--- src/rtl/lighting_pkg.sv ---
// Shared types, default parameters and helpers for the multi-zone lighting controller.
package lighting_pkg;

    typedef enum logic [2:0] {
        AUTO_OFF  = 3'd0,
        AUTO_ON   = 3'd1,
        AUTO_WARN = 3'd2,
        MAN_ON    = 3'd3,
        MAN_OFF   = 3'd4
    } zone_state_t;

    localparam int unsigned N_ZONES_DEF      = 4;
    localparam int unsigned DEBOUNCE_CYC_DEF = 16;
    localparam int unsigned HOLD_CYC_DEF     = 3000;
    localparam int unsigned WARN_CYC_DEF     = 500;
    localparam int unsigned PWM_W_DEF        = 4;
    localparam int unsigned DIM_DUTY_DEF     = 4;

    // Bits needed for a hold timer that counts down from hold_cyc to 0
    function automatic int unsigned timer_width(input int unsigned hold_cyc);
        return 32'($clog2(hold_cyc + 1));
    endfunction

endpackage

--- src/rtl/btn_debounce.sv ---
// Button synchroniser and debouncer; emits a one-cycle pulse on a debounced rising edge.
module btn_debounce #(
    parameter int unsigned DEBOUNCE_CYC = 16
) (
    input  logic clk,
    input  logic rst,
    input  logic btn_i,
    output logic press_o
);

    localparam int unsigned CNT_W = $clog2(DEBOUNCE_CYC + 1);

    logic             sync1_q;
    logic             sync2_q;
    logic             level_q;
    logic             level_d;
    logic             press_q;
    logic             press_d;
    logic [CNT_W-1:0] cnt_q;
    logic [CNT_W-1:0] cnt_d;

    // Two-flop synchroniser; reset high so a button held through reset looks stable
    always_ff @(posedge clk) begin
        if (rst) begin
            sync1_q <= 1'b1;
            sync2_q <= 1'b1;
        end else begin
            sync1_q <= btn_i;
            sync2_q <= sync1_q;
        end
    end

    // Count cycles of disagreement; accept the new level after DEBOUNCE_CYC of them
    always_comb begin
        cnt_d   = '0;
        level_d = level_q;
        press_d = 1'b0;
        if (sync2_q != level_q) begin
            if (cnt_q == CNT_W'(DEBOUNCE_CYC - 1)) begin
                level_d = sync2_q;
                press_d = sync2_q;
            end else begin
                cnt_d = cnt_q + CNT_W'(1);
            end
        end
    end

    // Debounce state; debounced level starts high so no press fires until a release is seen
    always_ff @(posedge clk) begin
        if (rst) begin
            cnt_q   <= '0;
            level_q <= 1'b1;
            press_q <= 1'b0;
        end else begin
            cnt_q   <= cnt_d;
            level_q <= level_d;
            press_q <= press_d;
        end
    end

    assign press_o = press_q;

endmodule

--- src/rtl/lighting_zone_ctrl.sv ---
// Multi-zone lighting controller: per-zone auto/manual FSM with hold timer and dimmed warning.
module lighting_zone_ctrl
    import lighting_pkg::*;
#(
    parameter int unsigned N_ZONES      = N_ZONES_DEF,
    parameter int unsigned DEBOUNCE_CYC = DEBOUNCE_CYC_DEF,
    parameter int unsigned HOLD_CYC     = HOLD_CYC_DEF,
    parameter int unsigned WARN_CYC     = WARN_CYC_DEF,
    parameter int unsigned PWM_W        = PWM_W_DEF,
    parameter int unsigned DIM_DUTY     = DIM_DUTY_DEF
) (
    input  logic               clk,
    input  logic               rst,
    input  logic [N_ZONES-1:0] push_button,
    input  logic [N_ZONES-1:0] infravermelho,
    output logic [N_ZONES-1:0] led,
    output logic [N_ZONES-1:0] saida,
    output logic               any_on
);

    localparam int unsigned TMR_W = timer_width(HOLD_CYC);

    if ((WARN_CYC == 0) || (WARN_CYC >= HOLD_CYC)) begin : g_bad_warn
        $error("lighting_zone_ctrl: WARN_CYC must satisfy 0 < WARN_CYC < HOLD_CYC");
    end
    if (DIM_DUTY >= (32'd1 << PWM_W)) begin : g_bad_duty
        $error("lighting_zone_ctrl: DIM_DUTY must be below 2**PWM_W");
    end

    logic [PWM_W-1:0] pwm_q;
    logic [PWM_W-1:0] pwm_d;
    logic             dim_on;
    logic             any_on_q;

    assign pwm_d  = pwm_q + PWM_W'(1);
    assign dim_on = (pwm_d < PWM_W'(DIM_DUTY));

    // Shared free-running dimming counter
    always_ff @(posedge clk) begin
        if (rst) begin
            pwm_q <= '0;
        end else begin
            pwm_q <= pwm_d;
        end
    end

    for (genvar z = 0; z < N_ZONES; z++) begin : g_zone
        logic             pir_s1_q;
        logic             pir_s2_q;
        logic             press;
        zone_state_t      state_q;
        zone_state_t      state_d;
        logic [TMR_W-1:0] timer_q;
        logic [TMR_W-1:0] timer_d;
        logic [TMR_W-1:0] timer_dec;
        logic             saida_q;
        logic             saida_d;
        logic             led_q;
        logic             led_d;

        btn_debounce #(
            .DEBOUNCE_CYC (DEBOUNCE_CYC)
        ) u_btn (
            .clk     (clk),
            .rst     (rst),
            .btn_i   (push_button[z]),
            .press_o (press)
        );

        // PIR synchroniser; motion is not debounced
        always_ff @(posedge clk) begin
            if (rst) begin
                pir_s1_q <= 1'b0;
                pir_s2_q <= 1'b0;
            end else begin
                pir_s1_q <= infravermelho[z];
                pir_s2_q <= pir_s1_q;
            end
        end

        assign timer_dec = (timer_q == '0) ? '0 : timer_q - TMR_W'(1);

        // Next state, hold timer and output decode; a press outranks PIR
        always_comb begin
            state_d = state_q;
            timer_d = '0;
            saida_d = 1'b0;
            led_d   = 1'b0;
            case (state_q)
                AUTO_OFF: begin
                    if (press) begin
                        state_d = MAN_ON;
                    end else if (pir_s2_q) begin
                        state_d = AUTO_ON;
                        timer_d = TMR_W'(HOLD_CYC);
                    end
                end
                AUTO_ON: begin
                    if (press) begin
                        state_d = MAN_ON;
                    end else if (pir_s2_q) begin
                        timer_d = TMR_W'(HOLD_CYC);
                    end else begin
                        timer_d = timer_dec;
                        if (timer_q == TMR_W'(WARN_CYC)) begin
                            state_d = AUTO_WARN;
                        end
                    end
                end
                AUTO_WARN: begin
                    if (press) begin
                        state_d = MAN_ON;
                    end else if (pir_s2_q) begin
                        state_d = AUTO_ON;
                        timer_d = TMR_W'(HOLD_CYC);
                    end else if (timer_q == '0) begin
                        state_d = AUTO_OFF;
                    end else begin
                        timer_d = timer_dec;
                    end
                end
                MAN_ON: begin
                    if (press) begin
                        state_d = MAN_OFF;
                    end
                end
                MAN_OFF: begin
                    if (press) begin
                        state_d = AUTO_OFF;
                    end
                end
                default: begin
                    state_d = AUTO_OFF;
                end
            endcase

            case (state_d)
                AUTO_ON, MAN_ON: saida_d = 1'b1;
                AUTO_WARN:       saida_d = dim_on;
                default:         saida_d = 1'b0;
            endcase
            led_d = (state_d == MAN_ON) || (state_d == MAN_OFF);
        end

        // Zone state, timer and registered lamp/indicator outputs
        always_ff @(posedge clk) begin
            if (rst) begin
                state_q <= AUTO_OFF;
                timer_q <= '0;
                saida_q <= 1'b0;
                led_q   <= 1'b0;
            end else begin
                state_q <= state_d;
                timer_q <= timer_d;
                saida_q <= saida_d;
                led_q   <= led_d;
            end
        end

        assign saida[z] = saida_q;
        assign led[z]   = led_q;
    end

    // Any-lamp-on summary, one cycle behind the lamp outputs
    always_ff @(posedge clk) begin
        if (rst) begin
            any_on_q <= 1'b0;
        end else begin
            any_on_q <= |saida;
        end
    end

    assign any_on = any_on_q;

endmodule

--- config.mk ---
export PLATFORM = asap7
export DESIGN_NAME = lighting_zone_ctrl
export DESIGN_NICKNAME = d
export VERILOG_FILES = /design/src/rtl/lighting_pkg.sv /design/src/rtl/btn_debounce.sv /design/src/rtl/lighting_zone_ctrl.sv
export SDC_FILE = /design/constraint.sdc
export NUM_CORES = 1
export LEC_CHECK = 0
export BUFFER_PORTS_ARGS = -buffer_cell BUFx2_ASAP7_75t_R
export CAP_MARGIN = 0
export CELL_PAD_IN_SITES_DETAIL_PLACEMENT = 1
export CELL_PAD_IN_SITES_GLOBAL_PLACEMENT = 2
export CORE_UTILIZATION = 42
export CORNER = TC
export DETAILED_ROUTE_END_ITERATION = 10
export MAX_ROUTING_LAYER = M5
export PLACE_DENSITY_LB_ADDON = 0.1
export SYNTH_ARGS = -nofsm -noshare
export SYNTH_HDL_FRONTEND = slang
export SYNTH_SLANG_ARGS = --single-unit
--- constraint.sdc ---
# times in ps, capacitances in fF
create_clock -name clk -period 315 [get_ports clk]
set_input_delay 63 -clock clk [delete_from_list [all_inputs] [get_ports clk]]
set_output_delay 63 -clock clk [all_outputs]
set_load 0.5 [all_outputs]
==> results of run 1 <==
logic make-up after synthesis:
group                     after synthesis  synth area share (%)
AOI/OAI and AO/OA                     109                 14.68
xor gates and xnor gates               37                 7.527
buffers and inverters                  74                 5.252
DFF                                   117                 43.28
and+or+nand+nor                       241                 29.26
final cells by class:
cell class,instances,area [sq um]
clock buffer,27,5.307
sequential,117,34.12
multi-input combinational,387,40.58
timing repair buffer,35,2.683
clock inverter,4,0.2916
inverter,51,2.245
tap,100,2.916
fill,1152,96.30
state kept, by name, indices dropped and copies added, names as in the netlist:
signal and cells:
g_zone.led_q 4, g_zone.u_btn.press_o 4, g_zone.pir_s1_q 4, g_zone.saida_q 4
g_zone.timer_q 48, g_zone.u_btn.sync1_q 4, g_zone.state_q 12, g_zone.u_btn.sync2_q 4
g_zone.pir_s2_q 4, g_zone.u_btn.level_q 4, any_on 1, g_zone.u_btn.cnt_q 20
pwm_q 4
cells in the final DEF (no fill, tap or decap):
cell type and n:
AND3x1 47, INVx1 50, INVx2 1, AO21x1 29, OR3x1 24, BUFx4 1, OR2x2 15, NAND3x1 4
AND4x1 18, NOR3x1 3, AND5x2 3, INVx3 4, BUFx24 2, OR4x1 11, AOI21x1 15, AOI211x1 2
OR5x1 3, OA22x2 1, BUFx3 9, NOR2x1 39, AND5x1 8, XOR2x2 19, AO22x1 1, OA21x2 34
AO221x2 1, NAND2x1 27, BUFx2 27, OA211x2 4, DFFHQNx1 117, AND2x2 37, OAI21x1 22, XNOR2x2 18
AND2x4 2, BUFx10 18, BUFx4f 5
worst max-delay path: stages, from the launching register on:
cell and delay, ps:
DFFHQNx1 69, AND4x1 62, AND4x1 45, NOR2x1 28
AND3x1 34, AND2x2 26
final timing paths:
path,from,to,slack (ps)
setup / recovery,g_zone[1].timer_q[1]$_SDFF_PP0_,g_zone[1].timer_q[10]$_SDFF_PP0_,42
hold / removal,rst,g_zone[1].state_q[1]$_SDFF_PP0_,12
setup reg to reg,g_zone[1].timer_q[1]$_SDFF_PP0_,g_zone[1].timer_q[10]$_SDFF_PP0_,42
hold reg to reg,g_zone[2].u_btn.sync1_q$_SDFF_PP1_,g_zone[2].u_btn.sync2_q$_SDFF_PP1_,44
report_power, final:
part	switching, uW	internal [uW]
clock network	181	347
registers	14.0	459
logic	58.2	76.6
through the flow:
stage               cells  hold WS, ps
floorplan             578        45.68
detailed placement    682        46.47
global placement      682        45.83
CTS                   721        9.997
finish                721        11.69
global route          721        7.332
metal layers:
layer  share of wire, %  vias to the layer above  GRT usage [%]
M7                    0                        -              -
M6                    0                        0              -
M5                  1.7                        0          2.100
M4                  3.7                       23          1.956
M3                   49                       80          13.76
M2                   45                     2596          14.88
M1                    -                     2029              -
==> impl_metrics.toml, run 1 <==
[outcome]
run_status = "completed"

[die]
initial_utilization_pct = 42.74
fp.dieW_um = 15.70
placeableCoreArea_sq_um = 184.4
design.die.area_sq_um = 246.5
ios = 19
rows = 50
die_height_um = 15.70

[synth]
postSynth.asyncResetShare_pct = 0
synthesis.yosys.warnings = 1
yosys.cell_count.top_type = "DFFHQNx1"
post-synth-top-area-fraction_pct = 43.28
synth.cells.most_frequent = "DFFHQNx1 (117), INVx1 (50), AND3x1 (47)"
post_synthesis_cell_type_with_the_largest_combined_area = "DFFHQNx1"
ys_seq_area_share_pct = 43.28
synthFlopType = "DFFHQNx1"
unique_cell_type_count_in_the_yosys_netlist = 32
synth.avg_cell_area_sq_um = 0.1364
postSynthRegisterBits = 117
syn-cell-area_sq_um = 78.83
post_synth_inst_count = 578
synth_nets = 588
post_synth_main_area_contributors = "DFFHQNx1 (43%), AND3x1 (5.2%), OA21x2 (4.4%)"

[sta]
achievable_clock_frequency_mhz = 3659
worstMarginPinSlew_ps = 87.21
rsz_0062_raised_after_global_routing = "false"
setup_violations = 0
totalNegativeSetupSlack_ps = 0
maxSlewViolCount = 0
report.final.hold_viol_count = 0
slew_headroom_pct = 72.75
worst_setup_skew_after_layout_ps = 5.086
finalCriticalPeriod_ps = 273.3
min_period_over_period_pct = 86.77
post-route-worst-setup-slack_ps = 41.68

[cts]
cts.sinks = 117
cts_tree = "built"
cts.repair_timing.setup_buffer_count = 0
clock-root-buffer = "BUFx4"
clk_pin_slew_ps = 14
postCtsHoldBufs = 8
insertion_delay_ps = 82
cts_buffers = 17
cts_max_path_buffers = 2
h-tree-depth = 4
post_cts_resize_count = 0

[detailed_routing]
final_routed_wirelength_um = 1271
drtIter0Drc = 130
route.detailed.wl_per_inst_um = 1.763
drt_pass1_iterations = 3
route.layer.m2.wl_um = 576
dr_total_vias = 4728
via_per_inst = 6.558
wl_m4_um = 47
wl_m3_um = 626
final_antenna_net_count = 0
drcViolationCount = 0

[hold_path]
worst_hold_path_type = "in2reg"
cell_depth_of_the_worst_hold_path = 2

[place]
estimated_wirelength_of_the_detail_placed_design_um = 940
routabilityCongestion = 0.5865
port-buffer-count = 18
post_dp_cell_area_sq_um = 81.95
detailedPlace.worstSlack_ps = 46.56

[worst_setup_path]
worst-endpoint-required_ps = 390
timing.reg2reg.worst_path_depth = 5
critical_path_arrival_ps = 348
critPathKind = "reg2reg"
critPathCaptureType = "register"
cp_startpoint_kind = "register"
critical_path_peak_fanout = 8

[grt]
grt_overflow_total = 0
global_route_wire_length_before_repair_um = 2183
first_global_vias = 4857
grt_use_total_pct = 8.758
maximum_number_of_pins_on_one_net_before_global_route_repair = 21

[cells_and_area]
antenna-diode-count = 0
number_of_nets_in_the_layout = 619
area.growth.synth_to_final_pct = 11.80
design_area_sq_um = 88.14
final_core_utilization_pct = 47.79
share_of_cells_above_drive_strength_1_pct = 32.37

[flow_run]
max_cap_viol_count = 0

[power_and_ir_drop]
vdd.ir_drop.worst_uv = 5200
power.static_leakage_uw = 0.08181
power.density_cell_area_mw_per_mm2 = 12890
report.power.total_uw = 1136
Note: power is estimated with default switching activity, not from simulation.
==> run 2: changes to the inputs <==
--- a/config.mk
+++ b/config.mk
@@ -9,11 +9,11 @@
 export CAP_MARGIN = 0
 export CELL_PAD_IN_SITES_DETAIL_PLACEMENT = 1
 export CELL_PAD_IN_SITES_GLOBAL_PLACEMENT = 2
-export CORE_UTILIZATION = 42
+export CORE_UTILIZATION = 30
 export CORNER = TC
 export DETAILED_ROUTE_END_ITERATION = 10
 export MAX_ROUTING_LAYER = M5
-export PLACE_DENSITY_LB_ADDON = 0.1
+export PLACE_DENSITY = 0.73
 export SYNTH_ARGS = -nofsm -noshare
 export SYNTH_HDL_FRONTEND = slang
 export SYNTH_SLANG_ARGS = --single-unit
==> constraint.sdc (replaced) <==
# times in ps, capacitances in fF
create_clock -name clk -period 315 [get_ports clk]
set_input_delay 15.75 -clock clk [delete_from_list [all_inputs] [get_ports clk]]
set_output_delay 15.75 -clock clk [all_outputs]
set_load 0.5 [all_outputs]
==> run 2 against run 1 <==
  * Sequential power about the same
  * Critical path type unchanged
  * Critical endpoint is now g_zone[0].timer_q[9]$_SDFF_PP0_
  * Clock skew is 0.055 ps lower
  * Largest cell class unchanged
  * Via count increased by 1.7%
==> impl_metrics.toml, run 2 (same netlist as run 1, synthesis figures left out) <==
[outcome]
run_status = "completed"

[sta]
totalNegativeSetupSlack_ps = 0
post-route-worst-setup-slack_ps = 44.75
setup_violations = 0
worst_setup_skew_after_layout_ps = 5.030
min_period_over_period_pct = 85.79
report.final.hold_viol_count = 0
slew_headroom_pct = 70.00
achievable_clock_frequency_mhz = 3700
maxSlewViolCount = 0
finalCriticalPeriod_ps = 270.2
worstMarginPinSlew_ps = 95.98
rsz_0062_raised_after_global_routing = "false"
hold-worst-slack_ps = 3.427

[detailed_routing]
drcViolationCount = 0
final_routed_wirelength_um = 1328
final_antenna_net_count = 0
drtIter0Drc = 168
drt_pass1_iterations = 4
via_per_inst = 6.367
dr_total_vias = 4807
route.detailed.wl_per_inst_um = 1.759

[worst_setup_path]
cp_startpoint_kind = "register"
crit_chain = "AND5x2 > AND5x1 > XNOR2x2 > AO21x1 > AND2x4"
critPathCaptureType = "register"
critical_path.endpoint = "g_zone[0].timer_q[9]$_SDFF_PP0_"
critical_path_peak_fanout = 6
critical_path.n_buffers_inverters = 0
startpoint_of_the_worst_setup_timing_path = "g_zone[0].timer_q[0]$_SDFF_PP0_"
setup.reg_to_reg.worst_slack_ps = 45
reg2reg_to = "g_zone[0].timer_q[9]$_SDFF_PP0_"
rr_startpoint = "g_zone[0].timer_q[0]$_SDFF_PP0_"
timing.critical_path.slowest_stage_cell = "DFFHQNx1"
cpLargestDelayFamily = "simple AND/OR/NAND/NOR gates"
timing.reg2reg.worst_path_depth = 5
crit_path_max_incr_delay_ps = 76
crit_cells = 5
worst-endpoint-required_ps = 392
critical_path_arrival_ps = 347
critPathKind = "reg2reg"

[place]
post_dp_cell_area_sq_um = 82.30
routabilityCongestion = 0.5925
port-buffer-count = 18
detailedPlace.worstSlack_ps = 46.46
estimated_wirelength_of_the_detail_placed_design_um = 965.5

[cts]
insertion_delay_ps = 83
cts.repair_timing.setup_buffer_count = 0
cts.sinks = 117
clock-root-buffer = "BUFx4"
cts_max_path_buffers = 2
h-tree-depth = 4
clk_pin_slew_ps = 13
cts_tree = "built"
cts_buffers = 17

[cells_and_area]
number_of_nets_in_the_layout = 635
largest_register_ffs = 48
layout.area.seq_sq_um = 34.12
area.growth.synth_to_final_pct = 13.32
share_of_cells_above_drive_strength_1_pct = 34.07
layout.cells.most_common = "DFFHQNx1"
area_of_combinational_cells_with_multiple_inputs_sq_um = 40.58
design_area_sq_um = 89.33
num-fill-cells = 1403
final_core_utilization_pct = 34.73
reg.largest.list = "g_zone.timer_q (48), g_zone.u_btn.cnt_q (20), g_zone.state_q (12)"
antenna-diode-count = 0
layout.cells.most_common_list = "DFFHQNx1 (117), INVx1 (50), BUFx2 (49)"
max_flop_register = "g_zone.timer_q"

[die]
fp.dieW_um = 18.21
placeableCoreArea_sq_um = 257.2
design.die.area_sq_um = 331.6
initial_utilization_pct = 30.65
rows = 59
ios = 19
die_height_um = 18.21

[power_and_ir_drop]
power.density_cell_area_mw_per_mm2 = 12320
power.static_leakage_uw = 0.08212
vdd.ir_drop.worst_uv = 3328

[flow_run]
max_cap_viol_count = 0

[grt]
global_route_wire_length_before_repair_um = 2236
first_global_vias = 4934
grt_overflow_total = 0
maximum_number_of_pins_on_one_net_before_global_route_repair = 30
grt_use_total_pct = 6.745

[hold_path]
worst_hold_path_type = "in2reg"
cell_depth_of_the_worst_hold_path = 4
## run 2: metal layers
metal	part of all wire, %	routed length (um)	vias up	track usage (%)
M7	0	0	-	-
M6	0	0	0	-
M5	1.6	21	0	1.459
M4	4.5	60	20	1.829
M3	50	667	123	10.42
M2	44	578	2603	11.56
M1	-	-	2061	-
## run 2: area by class of cell
type	instances	area share [%]
tap	118	3.852
clock buffer	31	5.745
multi-input combinational	387	45.42
inverter	51	2.513
sequential	117	38.19
timing repair buffer	51	4.276
## run 2: worst min-delay path: stages
cell	delay [ps]
BUFx2	13
BUFx2	18
INVx1	26
AND3x1	24
## run 2: what timing repair did
action                                 4_1_cts  5_1_grt
resized for setup                            0        0
hold buffers                                25        1
endpoints found under the hold margin       14        1
## run 2: worst min-delay path by stage
stage / slack [ps] / to / start
after global placement: 39 / g_zone[1].pir_s1_q$_SDFF_PP0_ / infravermelho[1]
after detailed placement: 39 / g_zone[0].pir_s1_q$_SDFF_PP0_ / infravermelho[0]
after CTS: 0.3 / g_zone[0].pir_s1_q$_SDFF_PP0_ / infravermelho[0]
after floorplan: 22 / g_zone[0].pir_s1_q$_SDFF_PP0_ / infravermelho[0]
after global routing: 0.2 / g_zone[0].pir_s1_q$_SDFF_PP0_ / infravermelho[0]
final: 3 / pwm_q[2]$_SDFF_PP0_ / rst
## run 2: stage by stage
stage | power (uW) | std cells
2_1_floorplan | 605.6 | 578
3_3_place_gp | 617.4 | 698
3_5_place_dp | 618.8 | 698
4_1_cts | 1111 | 754
5_1_grt | 1132 | 755
6_report | 1101 | 755
## run 2: power breakdown
group	switching [uW]	internal (uW)
registers	14.1	459
logic	59.3	79.0
clock network	172	318
==> run 3: changes to the inputs <==
--- a/config.mk
+++ b/config.mk
@@ -6,14 +6,16 @@
 export NUM_CORES = 1
 export LEC_CHECK = 0
 export BUFFER_PORTS_ARGS = -buffer_cell BUFx2_ASAP7_75t_R
-export CAP_MARGIN = 0
+export CAP_MARGIN = 30
 export CELL_PAD_IN_SITES_DETAIL_PLACEMENT = 1
 export CELL_PAD_IN_SITES_GLOBAL_PLACEMENT = 2
 export CORE_UTILIZATION = 30
 export CORNER = TC
 export DETAILED_ROUTE_END_ITERATION = 10
+export GPL_TIMING_DRIVEN = 0
 export MAX_ROUTING_LAYER = M5
 export PLACE_DENSITY = 0.73
+export REMOVE_ABC_BUFFERS = 1
 export SYNTH_ARGS = -nofsm -noshare
 export SYNTH_HDL_FRONTEND = slang
 export SYNTH_SLANG_ARGS = --single-unit
==> run 3 against run 2 <==
  * Final cell count is 0.79% lower
  * Maximum frequency is 2.8% lower
  * Sequential cell count stayed put
  * Wire length is 2.0% lower
  * Non-clock buffer count is 6 lower
  * Sequential share of layout area is 0.23 points higher
  * Highest routed layer unchanged
  * Global-route usage is 0.13 points lower
  * Via count is 0.73% higher
  * Register-to-register slack worse by 8 ps
  * Sequential power hardly changed
  * First-iteration DRC count is 46% lower
==> impl_metrics.toml, run 3 (same netlist as run 1, synthesis figures left out) <==
[power_and_ir_drop]
power.density_cell_area_mw_per_mm2 = 12380
report.power.total_uw = 1099
power.static_leakage_uw = 0.08114
vdd.ir_drop.worst_uv = 3810

[cells_and_area]
num-fill-cells = 1393
reg.largest.list = "g_zone.timer_q (48), g_zone.u_btn.cnt_q (20), g_zone.state_q (12)"
share_of_cells_above_drive_strength_1_pct = 33.60
largest_register_ffs = 48
layout.cells.most_common = "DFFHQNx1"
antenna-diode-count = 0
final_core_utilization_pct = 34.53
max_flop_register = "g_zone.timer_q"
area.growth.synth_to_final_pct = 12.65
number_of_nets_in_the_layout = 629
layout.cells.most_common_list = "DFFHQNx1 (117), BUFx2 (50), INVx1 (49)"

[sta]
report.final.hold_viol_count = 0
setup_violations = 0
maxSlewViolCount = 0
worst_setup_skew_after_layout_ps = 4.756
achievable_clock_frequency_mhz = 3598
rsz_0062_raised_after_global_routing = "false"
finalCriticalPeriod_ps = 277.9
worstMarginPinSlew_ps = 139.9
slew_headroom_pct = 56.28
min_period_over_period_pct = 88.24

[die]
rows = 59
ios = 19
fp.dieW_um = 18.21
die_height_um = 18.21
placeableCoreArea_sq_um = 257.2
initial_utilization_pct = 30.65
design.die.area_sq_um = 331.6

[worst_setup_path]
worst-endpoint-required_ps = 394
critical_path_peak_fanout = 8
critical_path_arrival_ps = 357
critPathCaptureType = "register"
critPathKind = "reg2reg"
timing.reg2reg.worst_path_depth = 5
rr_startpoint = "g_zone[1].timer_q[0]$_SDFF_PP0_"
cp_startpoint_kind = "register"
reg2reg_to = "g_zone[1].timer_q[10]$_SDFF_PP0_"
setup.reg_to_reg.worst_slack_ps = 37

[cts]
clk_pin_slew_ps = 14
h-tree-depth = 4
cts_tree = "built"
clock-root-buffer = "BUFx4"
cts_buffers = 17
cts_max_path_buffers = 2
cts.sinks = 117
insertion_delay_ps = 82

[detailed_routing]
drt_pass1_iterations = 3
dr_total_vias = 4842
drcViolationCount = 0
route.detailed.wl_per_inst_um = 1.738
final_routed_wirelength_um = 1302
drtIter0Drc = 91
final_antenna_net_count = 0
via_per_inst = 6.465

[place]
port-buffer-count = 18
routabilityCongestion = 0.6081
estimated_wirelength_of_the_detail_placed_design_um = 911.6

[hold_path]
holdCritStartpoint = "rst"
worstHoldEndpoint = "g_zone[3].u_btn.level_q$_SDFFE_PP1P_"
worst_hold_path_type = "in2reg"
cell_depth_of_the_worst_hold_path = 2

[grt]
grt_use_total_pct = 6.615
grt_overflow_total = 0
global_route_wire_length_before_repair_um = 2204
first_global_vias = 4870
maximum_number_of_pins_on_one_net_before_global_route_repair = 33

[outcome]
run_status = "completed"

[flow_run]
max_cap_viol_count = 0
run 3: cell count changes in the layout (fill, tap and decap cells not counted), sizes merged:
cell / previous run / this run
BUF: 82 / 76
run 3: worst max-delay path, cell delays in order (launching register included):
cell and delay [ps]:
DFFHQNx1 75, AND4x1 65, AND4x1 45, NOR2x1 29
AND3x1 34, AND2x2 26
run 3: through the flow:
stage                     hold slack (ps)  instance area (sq um)  setup TNS (ps)  setup slack, ps  std cells
final                               3.371                  88.81               0            37.05        749
after global routing                2.096                  88.81               0            25.22        749
after CTS                          0.1016                  88.72               0            10.46        748
after detailed placement            38.64                  81.69           -1477           -83.40        691
after global placement              38.70                  81.69           -1323           -78.64        691
after floorplan                     11.25                  76.94               0            57.75        555
run 3: worst max path at each step:
| stage | start | end | depth (start not counted) |
|---|---|---|---|
| CTS | rst | g_zone[0].timer_q[6]$_SDFF_PP0_ | 5 |
| finish | g_zone[1].timer_q[0]$_SDFF_PP0_ | g_zone[1].timer_q[10]$_SDFF_PP0_ | 5 |
| global placement | rst | g_zone[0].timer_q[0]$_SDFF_PP0_ | 5 |
| floorplan | g_zone[0].timer_q[5]$_SDFF_PP0_ | g_zone[0].saida_q$_SDFF_PP0_ | 5 |
| detailed placement | rst | g_zone[0].timer_q[0]$_SDFF_PP0_ | 5 |
| global route | g_zone[1].timer_q[0]$_SDFF_PP0_ | g_zone[1].timer_q[1]$_SDFF_PP0_ | 5 |
run 3: final cells by class:
type	instances	area (sq um)	share of cell area [%]
Timing Repair Buffer	45	3.281	3.694
Clock buffer	31	5.132	5.779
Tap cell	118	3.441	3.875
Multi-Input combinational cell	387	40.58	45.69
Sequential cell	117	34.12	38.42
Inverter	51	2.260	2.545
run 3: what timing repair did:
item / 4_1_cts / 5_1_grt
hold buffers: 26 / 1
setup buffers: 0 / 0
gates resized for setup: 0 / 1
endpoints found under the hold margin: 10 / 1
endpoints found under the setup margin: 0 / 6
run 3: report_power, final:
group	switching [uW]	total [uW]	internal, uW
sequential	15.6	475	459
combinational	57.9	136	77.9
clock	171	489	318
run 3: routing by layer:
layer  vias up  part of all wire (%)  global-route usage (%)  wire, um
M1        2049                     -                       -         -
M3         107                    51                   10.44       665
M4          19                   3.7                   1.543        48
M5           0                   1.7                   1.496        22
M6           0                     0                       -         0
M7           -                     0                       -         0
M2        2667                    44                   11.24       567
